**src/rtl/cache_port_arbiter.sv**
```systemverilog
// Two-port round-robin arbiter sharing one cache controller between CPU-side requesters.
// Holds controller request/address/data registered and stable for the whole transaction.
module cache_port_arbiter #(
   parameter int ADDR_W  = 32,
   parameter int DATA_W  = 64,
   parameter int TIMEOUT = 255
) (
   input  logic              clk,
   input  logic              rst_n,
   input  logic              p0_read,
   input  logic              p0_write,
   input  logic [ADDR_W-1:0] p0_addr,
   input  logic [DATA_W-1:0] p0_wdata,
   output logic [DATA_W-1:0] p0_rdata,
   output logic              p0_done,
   input  logic              p1_read,
   input  logic              p1_write,
   input  logic [ADDR_W-1:0] p1_addr,
   input  logic [DATA_W-1:0] p1_wdata,
   output logic [DATA_W-1:0] p1_rdata,
   output logic              p1_done,
   output logic              read_req,
   output logic              write_req,
   output logic [ADDR_W-1:0] cpu_address,
   output logic [DATA_W-1:0] cpu_write_data,
   input  logic              done,
   input  logic [DATA_W-1:0] cpu_read_data,
   output logic              grant,
   output logic              busy,
   output logic              timeout_err,
   output logic [1:0]        dbg_state
);

   typedef enum logic [1:0] {
      IDLE = 2'd0,
      BUSY = 2'd1,
      RESP = 2'd2
   } state_t;

   localparam logic [7:0] TIMEOUT_C = 8'(TIMEOUT);

   // Handshake: a port holds read/write level until its one-cycle pN_done, then drops it
   // during that done cycle; the controller sees requests until its done strobe.
   state_t              state_q, state_d;
   logic                last_grant_q, last_grant_d;
   logic                grant_q, grant_d;
   logic                busy_q, busy_d;
   logic                read_req_q, read_req_d;
   logic                write_req_q, write_req_d;
   logic [ADDR_W-1:0]   cpu_address_q, cpu_address_d;
   logic [DATA_W-1:0]   cpu_write_data_q, cpu_write_data_d;
   logic [DATA_W-1:0]   p0_rdata_q, p0_rdata_d;
   logic [DATA_W-1:0]   p1_rdata_q, p1_rdata_d;
   logic                p0_done_q, p0_done_d;
   logic                p1_done_q, p1_done_d;
   logic [7:0]          cnt_q, cnt_d;
   logic                timeout_err_q, timeout_err_d;

   logic p0_req, p1_req, pick;

   assign p0_req = p0_read | p0_write;
   assign p1_req = p1_read | p1_write;

   always_comb begin
      state_d          = state_q;
      last_grant_d     = last_grant_q;
      grant_d          = grant_q;
      busy_d           = busy_q;
      read_req_d       = read_req_q;
      write_req_d      = write_req_q;
      cpu_address_d    = cpu_address_q;
      cpu_write_data_d = cpu_write_data_q;
      p0_rdata_d       = p0_rdata_q;
      p1_rdata_d       = p1_rdata_q;
      p0_done_d        = p0_done_q;
      p1_done_d        = p1_done_q;
      cnt_d            = cnt_q;
      timeout_err_d    = timeout_err_q;
      pick             = 1'b0;

      case (state_q)
         IDLE: begin
            if (p0_req || p1_req) begin
               // On a tie the port that did not win last time goes next.
               pick         = (p0_req && p1_req) ? ~last_grant_q : p1_req;
               grant_d      = pick;
               last_grant_d = pick;
               busy_d       = 1'b1;
               cnt_d        = 8'd0;
               state_d      = BUSY;
               if (pick) begin
                  read_req_d       = p1_read & ~p1_write;
                  write_req_d      = p1_write;
                  cpu_address_d    = p1_addr;
                  cpu_write_data_d = p1_wdata;
               end else begin
                  read_req_d       = p0_read & ~p0_write;
                  write_req_d      = p0_write;
                  cpu_address_d    = p0_addr;
                  cpu_write_data_d = p0_wdata;
               end
            end
         end

         BUSY: begin
            if (done) begin
               if (read_req_q) begin
                  if (grant_q) p1_rdata_d = cpu_read_data;
                  else         p0_rdata_d = cpu_read_data;
               end
               read_req_d  = 1'b0;
               write_req_d = 1'b0;
               p0_done_d   = ~grant_q;
               p1_done_d   = grant_q;
               state_d     = RESP;
            end else begin
               if (cnt_q != 8'hFF) cnt_d = cnt_q + 8'd1;
               if (cnt_d >= TIMEOUT_C) timeout_err_d = 1'b1;
            end
         end

         RESP: begin
            p0_done_d = 1'b0;
            p1_done_d = 1'b0;
            busy_d    = 1'b0;
            state_d   = IDLE;
         end

         default: begin
            state_d = IDLE;
         end
      endcase
   end

   always_ff @(posedge clk or negedge rst_n) begin
      if (!rst_n) begin
         state_q          <= IDLE;
         last_grant_q     <= 1'b1;
         grant_q          <= 1'b0;
         busy_q           <= 1'b0;
         read_req_q       <= 1'b0;
         write_req_q      <= 1'b0;
         cpu_address_q    <= '0;
         cpu_write_data_q <= '0;
         p0_rdata_q       <= '0;
         p1_rdata_q       <= '0;
         p0_done_q        <= 1'b0;
         p1_done_q        <= 1'b0;
         cnt_q            <= 8'd0;
         timeout_err_q    <= 1'b0;
      end else begin
         state_q          <= state_d;
         last_grant_q     <= last_grant_d;
         grant_q          <= grant_d;
         busy_q           <= busy_d;
         read_req_q       <= read_req_d;
         write_req_q      <= write_req_d;
         cpu_address_q    <= cpu_address_d;
         cpu_write_data_q <= cpu_write_data_d;
         p0_rdata_q       <= p0_rdata_d;
         p1_rdata_q       <= p1_rdata_d;
         p0_done_q        <= p0_done_d;
         p1_done_q        <= p1_done_d;
         cnt_q            <= cnt_d;
         timeout_err_q    <= timeout_err_d;
      end
   end

   assign p0_rdata       = p0_rdata_q;
   assign p1_rdata       = p1_rdata_q;
   assign p0_done        = p0_done_q;
   assign p1_done        = p1_done_q;
   assign read_req       = read_req_q;
   assign write_req      = write_req_q;
   assign cpu_address    = cpu_address_q;
   assign cpu_write_data = cpu_write_data_q;
   assign grant          = grant_q;
   assign busy           = busy_q;
   assign timeout_err    = timeout_err_q;
   assign dbg_state      = state_q;

endmodule

```
**config.mk**
```make
export PLATFORM = ihp-sg13g2
export DESIGN_NAME = cache_port_arbiter
export DESIGN_NICKNAME = d
export VERILOG_FILES = /design/src/rtl/cache_port_arbiter.sv
export SDC_FILE = /design/constraint.sdc
export NUM_CORES = 1
export LEC_CHECK = 0
export BUFFER_PORTS_ARGS = -buffer_cell sg13g2_buf_2
export CORE_MARGIN = 24
export CORE_UTILIZATION = 45
export DETAILED_ROUTE_END_ITERATION = 10
export PLACE_DENSITY = 0.76
export SLEW_MARGIN = 40
export SYNTH_ARGS = -nofsm -noshare
export SYNTH_HDL_FRONTEND = slang
export SYNTH_SLANG_ARGS = --single-unit
```
**constraint.sdc**
```tcl
create_clock -name clk -period 1.18 [get_ports clk]
set_input_delay 0.118 -clock clk [delete_from_list [all_inputs] [get_ports clk]]
set_output_delay 0.118 -clock clk [all_outputs]
set_load 0.05 [all_outputs]
```
**ihp-sg13g2_excerpts/config.mk**
```make
# From ihp-sg13g2/config.mk (excerpt)
# A value set with ?= is a default, which the design's own settings replace.
export DONT_USE_CELLS += \
sg13g2_lgcp_1 \
sg13g2_sighold \
sg13g2_slgcp_1 \
sg13g2_dfrbp_2
export MIN_ROUTING_LAYER    ?= Metal2
export MAX_ROUTING_LAYER    ?= Metal5
```
**ihp-sg13g2_excerpts/tech.lef**
```lef
# From ihp-sg13g2/lef/sg13g2_tech.lef (excerpt)
LAYER Metal1
  TYPE ROUTING ;
  DIRECTION HORIZONTAL ;
  PITCH 0.42 ;
  WIDTH 0.16 ;
END Metal1
LAYER Metal2
  TYPE ROUTING ;
  DIRECTION VERTICAL ;
  PITCH 0.48 ;
  WIDTH 0.20 ;
END Metal2
LAYER Metal3
  TYPE ROUTING ;
  DIRECTION HORIZONTAL ;
  PITCH 0.42 ;
  WIDTH 0.20 ;
END Metal3
LAYER Metal4
  TYPE ROUTING ;
  DIRECTION VERTICAL ;
  PITCH 0.48 ;
  WIDTH 0.20 ;
END Metal4
LAYER Metal5
  TYPE ROUTING ;
  DIRECTION HORIZONTAL ;
  PITCH 0.42 ;
  WIDTH 0.20 ;
END Metal5
# From ihp-sg13g2/lef/sg13g2_stdcell.lef (excerpt)
SITE CoreSite
  CLASS CORE ;
  SIZE 0.48 BY 3.78 ;
END CoreSite
```
**ihp-sg13g2_excerpts/setRC.tcl**
```tcl
# From ihp-sg13g2/setRC.tcl (excerpt)
# kohm/um and pF/um, for estimates until the routed wires are extracted.
set_layer_rc -layer Metal2 -resistance 2.53519E-03 -capacitance 1.69121E-04
set_layer_rc -layer Metal3 -resistance 1.54329E-03 -capacitance 1.82832E-04
set_layer_rc -layer Metal4 -resistance 6.31424E-04 -capacitance 1.66454E-04
set_layer_rc -layer Metal5 -resistance 6.84051E-04 -capacitance 8.57431E-05
set_wire_rc -signal -resistance 2.07259E-03 -capacitance 1.73072E-04
set_wire_rc -clock -resistance 2.48603E-03 -capacitance 1.44812E-04
```
**ihp-sg13g2_excerpts/cells.lib**
```liberty
/* An excerpt, not the whole library; the values are those that the flow read. It holds, for a
   selection of cell families, the type with the most instances after synthesis. Some cells of the
   worst setup path after layout are included. Delay tables are given for some arcs of that path,
   cut to the rows and columns near its slews and loads. Further tables are examples, with their
   first few index points only. Other cells, attributes and tables are omitted. */
/* ihp-sg13g2/lib/sg13g2_stdcell_typ_1p20V_25C.lib */
library (sg13g2_stdcell_typ_1p20V_25C) {
  delay_model : table_lookup;
  capacitive_load_unit (1,pf);
  leakage_power_unit : "1pW";
  time_unit : "1ns";
  voltage_unit : "1V";
  input_threshold_pct_fall : 50;
  input_threshold_pct_rise : 50;
  nom_temperature : 25;
  nom_voltage : 1.2;
  output_threshold_pct_fall : 50;
  output_threshold_pct_rise : 50;
  slew_lower_threshold_pct_fall : 20;
  slew_lower_threshold_pct_rise : 20;
  slew_upper_threshold_pct_fall : 80;
  slew_upper_threshold_pct_rise : 80;
  operating_conditions (sg13g2_stdcell_typ_1p20V_25C) {
    process : 1;
    temperature : 25;
    voltage : 1.2;
  }
  power_lut_template (POWER_7x7ds1) {
    variable_1 : input_transition_time;
    variable_2 : total_output_net_capacitance;
  }
  lu_table_template (TIMING_DELAY_7x7ds1) {
    variable_1 : input_net_transition;
    variable_2 : total_output_net_capacitance;
  }
  power_lut_template (passive_POWER_7x1ds1) {
    variable_1 : input_transition_time;
  }
  cell (sg13g2_a21oi_1) {
    area : 9.072;
    cell_leakage_power : 114.477;
    pin (Y) {
      direction : "output";
      function : "!((A1*A2)+B1)";
      timing () {
        related_pin : "A2";
        timing_sense : negative_unate;
        timing_type : combinational;
        cell_rise (TIMING_DELAY_7x7ds1) {
          index_1 ("0.0966, 0.174");
          index_2 ("0.001, 0.0234, 0.039");
          values ( \
            "0.0831245, 0.219637, 0.310125", \
            "0.100136, 0.247476, 0.338835" \
          );
        }
      }
    }
    pin (A1) {
      direction : "input";
      capacitance : 0.00301392;
      rise_capacitance : 0.00298592;
      fall_capacitance : 0.00304192;
    }
    pin (A2) {
      direction : "input";
      capacitance : 0.00304949;
      rise_capacitance : 0.00309582;
      fall_capacitance : 0.00300316;
    }
    pin (B1) {
      direction : "input";
      capacitance : 0.00287829;
      rise_capacitance : 0.0029488;
      fall_capacitance : 0.00280779;
    }
  }
  cell (sg13g2_and2_1) {
    area : 9.072;
    cell_leakage_power : 137.61;
    pin (X) {
      direction : "output";
      function : "(A*B)";
    }
    pin (A) {
      direction : "input";
      capacitance : 0.00254256;
      rise_capacitance : 0.00254437;
      fall_capacitance : 0.00254074;
    }
    pin (B) {
      direction : "input";
      capacitance : 0.00253612;
      rise_capacitance : 0.0025895;
      fall_capacitance : 0.00248274;
    }
  }
  cell (sg13g2_buf_1) {
    area : 7.2576;
    pin (X) {
      direction : "output";
      function : "A";
      timing () {
        related_pin : "A";
        timing_sense : positive_unate;
        timing_type : combinational;
        cell_rise (TIMING_DELAY_7x7ds1) {
          index_1 ("0.0186, 0.0966, 0.174, 0.3294");
          index_2 ("0.001, 0.0234");
          values ( \
            "0.0497009, 0.115315", \
            "0.0829743, 0.149228", \
            "0.103788, 0.170779", \
            "0.132908, 0.202704" \
          );
        }
      }
    }
    pin (A) {
      direction : "input";
      capacitance : 0.00226339;
      rise_capacitance : 0.00229273;
      fall_capacitance : 0.00223405;
    }
  }
  cell (sg13g2_buf_2) {
    area : 9.072;
    pin (X) {
      direction : "output";
      function : "A";
      timing () {
        related_pin : "A";
        timing_sense : positive_unate;
        timing_type : combinational;
        cell_rise (TIMING_DELAY_7x7ds1) {
          index_1 ("0.0186, 0.0966");
          index_2 ("0.001, 0.0468");
          values ( \
            "0.0560683, 0.126202", \
            "0.0935084, 0.164723" \
          );
        }
      }
    }
    pin (A) {
      direction : "input";
      capacitance : 0.00261926;
      rise_capacitance : 0.002663;
      fall_capacitance : 0.00257552;
    }
  }
  cell (sg13g2_buf_8) {
    area : 23.5872;
    pin (X) {
      direction : "output";
      function : "A";
      timing () {
        related_pin : "A";
        timing_sense : positive_unate;
        timing_type : combinational;
        cell_rise (TIMING_DELAY_7x7ds1) {
          index_1 ("0.0966, 0.174");
          index_2 ("0.001, 0.1872");
          values ( \
            "0.0936785, 0.167695", \
            "0.118276, 0.194256" \
          );
        }
      }
    }
    pin (A) {
      direction : "input";
      capacitance : 0.00856578;
      rise_capacitance : 0.00870885;
      fall_capacitance : 0.00842272;
    }
  }
  cell (sg13g2_dfrbpq_1) {
    area : 48.9888;
    cell_leakage_power : 510.516;
    pin (Q) {
      direction : "output";
      function : "IQ";
      timing () {
        related_pin : "CLK";
        timing_sense : non_unate;
        timing_type : rising_edge;
        cell_fall (TIMING_DELAY_7x7ds1) {
          index_1 ("0.0186, 0.0966, 0.174");
          index_2 ("0.0234, 0.039, 0.0648");
          values ( \
            "0.209118, 0.243731, 0.300859", \
            "0.246853, 0.281603, 0.338701", \
            "0.272107, 0.306819, 0.363899" \
          );
        }
      }
    }
    pin (CLK) {
      direction : "input";
      capacitance : 0.00276968;
      rise_capacitance : 0.00296935;
      fall_capacitance : 0.00253673;
      internal_power () {
        rise_power (passive_POWER_7x1ds1) {
          index_1 ("0.0186, 0.0966, 0.174");
          values ( \
            "0.0110468, 0.0106605, 0.0106869" \
          );
        }
      }
    }
    pin (D) {
      direction : "input";
      capacitance : 0.00141962;
      rise_capacitance : 0.00140953;
      fall_capacitance : 0.00142972;
    }
    pin (RESET_B) {
      direction : "input";
      capacitance : 0.00508666;
      rise_capacitance : 0.00509659;
      fall_capacitance : 0.00507838;
    }
    ff (IQ,IQN) {
      clear : "RESET_B'";
      clocked_on : "CLK";
      next_state : "D";
    }
  }
  cell (sg13g2_mux2_1) {
    area : 18.144;
    cell_leakage_power : 246.339;
    pin (X) {
      direction : "output";
      function : "(!S*A0)+(S*A1)";
      internal_power () {
        related_pin : "S";
        rise_power (POWER_7x7ds1) {
          index_1 ("0.0186, 0.0966, 0.174");
          index_2 ("0.001, 0.0234, 0.039");
          values ( \
            "0.00907677, 0.00945737, 0.00948487", \
            "0.00898543, 0.00934673, 0.00940513", \
            "0.00895423, 0.00924473, 0.00930633" \
          );
        }
      }
    }
    pin (A0) {
      direction : "input";
      capacitance : 0.00278055;
      rise_capacitance : 0.00282301;
      fall_capacitance : 0.00273808;
    }
    pin (A1) {
      direction : "input";
      capacitance : 0.00288461;
      rise_capacitance : 0.0029269;
      fall_capacitance : 0.00284232;
    }
    pin (S) {
      direction : "input";
      capacitance : 0.00505031;
      rise_capacitance : 0.00509659;
      fall_capacitance : 0.00500403;
    }
  }
  cell (sg13g2_nor2_1) {
    area : 7.2576;
    cell_leakage_power : 82.9235;
    pin (Y) {
      direction : "output";
      function : "!(A+B)";
    }
    pin (A) {
      direction : "input";
      capacitance : 0.00304068;
      rise_capacitance : 0.00301218;
      fall_capacitance : 0.00306918;
    }
    pin (B) {
      direction : "input";
      capacitance : 0.00291906;
      rise_capacitance : 0.00299277;
      fall_capacitance : 0.00284534;
    }
  }
  cell (sg13g2_o21ai_1) {
    area : 9.072;
    pin (Y) {
      direction : "output";
      function : "!((A1+A2)*B1)";
      timing () {
        related_pin : "A2";
        timing_sense : negative_unate;
        timing_type : combinational;
        cell_rise (TIMING_DELAY_7x7ds1) {
          index_1 ("0.0186, 0.0966");
          index_2 ("0.001, 0.0234, 0.039");
          values ( \
            "0.0584838, 0.216364, 0.323736", \
            "0.0878974, 0.251992, 0.359716" \
          );
        }
      }
    }
    pin (A1) {
      direction : "input";
      capacitance : 0.00337155;
      rise_capacitance : 0.00346418;
      fall_capacitance : 0.00327892;
    }
    pin (A2) {
      direction : "input";
      capacitance : 0.0033406;
      rise_capacitance : 0.00352754;
      fall_capacitance : 0.00315366;
    }
    pin (B1) {
      direction : "input";
      capacitance : 0.00320963;
      rise_capacitance : 0.00329962;
      fall_capacitance : 0.00311964;
    }
  }
}
```
======== Yosys cells after proc, flatten, opt, wreduce, memory -nomap -nowiden ========
Index checks and enable logic that the tools add are counted.
operators by class
  add/subtract/negate cells ............... 1
  magnitude comparators ................... 1
  equal/unequal tests ..................... 6
  mux-type cells .......................... 25
  bitwise operators ....................... 9
  reduce and logical (&&, ||, !) cells .... 15
operator list
  operator                                                         number
  64-bit two-way mux                                               1
  8-bit two-way mux                                                5
  32-bit two-way mux                                               1
  8-bit one-hot mux with 2 select lines                            1
  1-bit one-hot mux with 2 select lines                            5
  1-bit two-way mux                                                9
  3-bit AND reduction                                              3
  8-bit by 1-bit adder with 8-bit output, second input constant    1
  8-bit greater-or-equal comparator, second input constant         1
  8-bit inequality test, second input constant                     1
  2-bit AND reduction                                              4
  4-bit AND reduction                                              2
  2-bit inequality test, second input constant                     3
  2-bit nonzero test                                               3
  1-bit inverter                                                   5
  2-bit two-way mux                                                2
  2-bit one-hot mux with 2 select lines                            1
  1-bit bitwise AND                                                2
  2-bit by 1-bit == test with 1-bit output, second input constant  1
  2-bit == test, second input constant                             1
  2-bit zero test                                                  1
  1-bit OR                                                         2
  1-bit logical AND                                                1
  1-bit logical OR                                                 1
storage, ports and cells
  register bits after elaboration ......... 242
  input port bits ......................... 263
  logic and storage cells ................. 71

======== Depth between registers and ports, before layout ========
  depth in word-level cells ............... 6
  gate-level depth with buffers ........... 8
  depth with buffers taken out ............ 5

======== Worst setup path before layout ========
No wires, ideal clock.
  kind .................................... register to register
  start point ............................. register state_q[0], in the netlist dbg_state[0]
  end point ............................... register p1_rdata_q[10], in the netlist p1_rdata[10]
  arrival ................................. 1.177 ns
  setup slack ............................. -0.121 ns
  stages on the path, launching flop included .. 9
  buffers on the path ..................... 3
  clock period less this slack ............ 1.301 ns
  cells stage by stage .................... dfrbpq_1 -> buf_16 -> nand2_2 -> nand2b_2 -> inv_4 -> and3_2 -> buf_16 -> buf_16 -> mux2_1
on the way
  cells in the longest elaborated chain, start to end .. 2
ends and longest elaborated chain
  what                                      line  source
  start: declaration                        44    state_t state_q, state_d;
  start signal: assignment                  152   state_q <= state_d;
  2-bit by 1-bit == test with 1-bit output  81    case (state_q)
  4-bit AND reduction (no source line)      -
  end signal: assignment                    161   p1_rdata_q <= p1_rdata_d;
  end: declaration                          53    logic [DATA_W-1:0] p1_rdata_q, p1_rdata_d;
No other way between the ends.
A chain may end at the register's enable or synchronous reset.

======== Worst setup path after layout ========
  start point ............................. register last_grant_q
  end point ............................... register cpu_write_data_q[35], in the netlist cpu_write_data[35]
on the way
  cells in the longest elaborated chain, start to end .. 3
ends and longest elaborated chain
  what                      line  source
  start: declaration        45    logic last_grant_q, last_grant_d;
  start signal: assignment  153   last_grant_q <= last_grant_d;
  1-bit inverter            85    pick = (p0_req && p1_req) ? ~last_grant_q : p1_req;
  1-bit two-way mux         85
  64-bit two-way mux        91    if (pick) begin
  end signal: assignment    159   cpu_write_data_q <= cpu_write_data_d;
  end: declaration          51    logic [DATA_W-1:0] cpu_write_data_q, cpu_write_data_d;
No other way between the ends.

======== Use of the excerpt's cells after synthesis ========
instances and area
  cell type         number  area (µm²)
  dfrbpq_1          242     11855.3
  mux2_1            130     2358.7
  a21oi_1           107     970.7
  nor2_1            102     740.3
  and2_1            98      889.1
  buf_2             31      281.2
  buf_1             17      123.4
  buf_8             6       141.5
  o21ai_1           6       54.4
  other types (22)  167     2304.3
  total             906     19718.9

======== Worst setup path after layout, arc by arc ========
Extracted parasitics: loads include the wires, and delays are computed at the effective capacitance, not at the whole load.
start of the path
  kind .................................... register to register
  clock arrival at the launching flip-flop .. 0.2803 ns
arcs
  cell type  pins    edges       wire delay to the input (ns)  slew at the input (ns)  load capacitance (pF)  cell delay (ns)
  dfrbpq_1   CLK->Q  rise->fall  0.0000                        0.0250                  0.0244                 0.2141
  o21ai_1    A2->Y   fall->rise  0.0004                        0.0805                  0.0124                 0.1646
  buf_8      A->X    rise->rise  0.0001                        0.1612                  0.0550                 0.1359
  buf_2      A->X    rise->rise  0.0008                        0.0446                  0.0465                 0.1373
  buf_1      A->X    rise->rise  0.0021                        0.1019                  0.0196                 0.1393
  a22oi_1    A2->Y   rise->fall  0.0002                        0.0881                  0.0098                 0.1152
  a21oi_1    A2->Y   fall->rise  0.0002                        0.0966                  0.0041                 0.1019
at the end point
  arrival ................................. 1.2924 ns
  required time ........................... 1.3400 ns
  setup slack ............................. 0.0477 ns

==> results_dict.tcl <==
set metrics [dict create \
    cts_max_path_buffers 3 \
    metal2_length_um 30730 \
    grt_pass1_vias 9738 \
    num-fill-cells 2061 \
    critPathKind "reg -> reg" \
    synthesis.nets 1169 \
    drv_fanout 0 \
    ys_seq_elements 242 \
    multi_input_comb_area_um2 6545 \
    synth_area_um2 19720 \
    timing.final.crit_share 0.9596 \
    grt.overflow.total 0 \
    syn_to_final_growth_pct 36.24 \
    tns_ps 0 \
    insertion_delay_ps 290 \
    finalSetupViolations 0 \
    clock-sinks 242 \
    start_util 0.4617 \
    dpl_worst_slack_ps -59.50 \
    max-slew-margin-rel 0.8988 \
    viasPerCell 5.854 \
    ios 496 \
    die_w_um 257.4 \
    tightest_slew_ps 253.8 \
    taps 0 \
    r2r-start "last_grant_q$_DFFE_PN1P_" \
    r2r_end "cpu_write_data[35]$_DFFE_PN0P_" \
    post-route-drc-count 0 \
    r2r_setup_slack_ps 50 \
    dp_hpwl_um 46360 \
    cts.clk_slew.worst_paths_ps 30 \
    die_area_um2 66230 \
    wl_per_cell_um 35.22 \
    wl_um 55300 \
    setup_ws_ps 47.68 \
    reg2reg_depth 6 \
    syn_inst 906 \
    placedInstanceArea_um2 24880 \
    dr.pass1.iters 4 \
    wl_metal3_um 23380 \
    ys_seq_area_frac 0.6012 \
    synth.top_cell.area_share 0.6012 \
    synth_warnings 1 \
    whs_path_depth 2 \
    root_buffer "buf_8" \
    p_leak_nw 1225 \
    critPathMaxFanout 8 \
    grt_usage 0.1049 \
    drt_iter0_drc 541 \
    hold_start "cpu_read_data[29]" \
    synth-main-ff-cell "dfrbpq_1" \
    holdPathEnd "p0_rdata[29]$_DFFE_PN0P_" \
    wl_metal4_um 1186 \
    instances_no_fill 1570 \
    p_per_area_nw_per_um2 1496 \
    num_rows 54 \
    cts_tree "built" \
    synth_area_leaders "dfrbpq_1 60%, mux2_1 12%, a22oi_1 5.3%" \
    n_antenna_cell 0 \
    antenna_found_initial 0 \
    crit_path_end_kind "flop" \
    fp.dieH_um 257.4 \
    synth_cell_types 31 \
    yosysTopAreaCell "dfrbpq_1" \
    max_freq_mhz 883.1 \
    grt_pass1_wl_um 77680 \
    num_vias 9191 \
    hold_viol 0 \
    ff_latch_area_um2 11860 \
    final-max-slew-violation-count 0 \
    gp_congestion 0.6114 \
    core_region_area_um2 42720 \
    start_kind "flop" \
    hold_class "in -> reg" \
    layout-drive-gt1-share 0.4127 \
    cts_max_level 3 \
    antenna_left 0 \
    worstPathRequired_ps 1340 \
    status "completed" \
    peakVddDrop_v 0.03640 \
    place_inst 1512 \
    drv_cap 0 \
    nets 1833 \
    syn_avg_cell_area_um2 21.77 \
    port_buffers 495 \
    grt_max_degree 9 \
    critical_path_arrival_ps 1290 \
    numCtsBuffers 40 \
    period_minus_slack_ps 1132 \
    design_area_um2 26870 \
    finClkSkew_ps 8.234 \
]
per-layer routing:
layer | vias up | share of wire | track usage
Metal4 | 0 | 0.021 | 0.001315
Metal2 | 4287 | 0.56 | 0.2701
Metal1 | 4717 | - | -
Metal3 | 187 | 0.42 | 0.1601
Metal5 | - | 0 | 0
registers in the layout, indices dropped and copies added (netlist names), 2 cells and up:
register and cells:
dbg_state 2, p0_rdata 64, p1_rdata 64, cpu_write_data 64, cpu_address 32, cnt_q 8
final cells by class:
cell class | count | area share
Clock buffer | 42 | 0.06361
Multi-Input combinational cell | 585 | 0.2436
Inverter | 6 | 0.001418
Timing Repair Buffer | 695 | 0.2501
Sequential cell | 242 | 0.4414
worst max-delay path by stage:
stage                     slack [ps]  cells past startpoint                             end                      from
after floorplan                   -9                      8        p1_rdata[10]$_DFFE_PN0P_  dbg_state[0]$_DFFE_PN0P_
after global placement           -10                      7         p0_rdata[4]$_DFFE_PN0P_                      done
after detailed placement         -60                      7        p0_rdata[15]$_DFFE_PN0P_                      done
after CTS                          2                      6        p0_rdata[51]$_DFFE_PN0P_  dbg_state[0]$_DFFE_PN0P_
after global routing            -0.6                      6        p0_rdata[27]$_DFFE_PN0P_  dbg_state[0]$_DFFE_PN0P_
final                             50                      6  cpu_write_data[35]$_DFFE_PN0P_  last_grant_q$_DFFE_PN1P_
logic make-up (layout without fill, tap and decap cells):
logic type	after synthesis	count (layout)	synth area share
compound gates	215	215	0.1087
mux	130	130	0.1196
simple gates	240	240	0.1034
flops	242	242	0.6012
buf+inv	79	743	0.06708
worst max-delay path: stages (launching register included):
cell and delay, ps:
dfrbpq_1 210, o21ai_1 160, buf_8 140, buf_2 140, buf_1 140, a22oi_1 120, a21oi_1 100
layout by cell type, fill, tap and decap left out, drive strengths merged, types with 3 or more instances in the layout:
cell type and n:
and3 3, buf 733, o21ai 6, nor2 104, dlygate4sd3 4, a22oi 97, mux2 130, and2 98
a21o 4, a21oi 108, nand2b 3, or2 4, dfrbpq 242, nand2 9, nand3 5, nor2b 3
inv 6, nor3 6
cells in the mapped netlist, drive strengths merged (3+ instances only):
cell      n
nor3      6
mux2    130
or2       4
nor2    104
buf      73
o21ai     6
a21o      4
and2     98
inv       6
a22oi    97
a21oi   108
nand2b    3
and3      3
nand2     9
nand3     5
nor2b     3
dfrbpq  242
timing repair:
action                                  4_1_cts  5_1_grt
setup buffers                                 1       11
pin swaps                                     0        2
gates resized for setup                       4       21
hold endpoints to repair                      0        5
hold buffers                                  0        4
gates cloned                                  0        0
endpoints found under the setup margin       19       92
where the power goes:
group / switching [mW] / total [mW] / internal (mW)
registers: 1.33 / 17.6 / 16.3
logic: 10.4 / 15.6 / 5.18
clock network: 2.34 / 6.96 / 4.61
through the flow:
| stage | hold slack [ps] | utilization | power, mW |
|---|---|---|---|
| 2_1_floorplan | 215.0 | - | 27.41 |
| 3_3_place_gp | 281.9 | 0.5819 | 32.77 |
| 3_5_place_dp | 277.3 | 0.5824 | 33.12 |
| 4_1_cts | 6.141 | 0.6230 | 40.18 |
| 5_1_grt | 0.3278 | 0.6290 | 41.71 |
| 6_report | 31.03 | 0.6290 | 40.20 |
No activity file was read; power rests on OpenSTA's default activity.
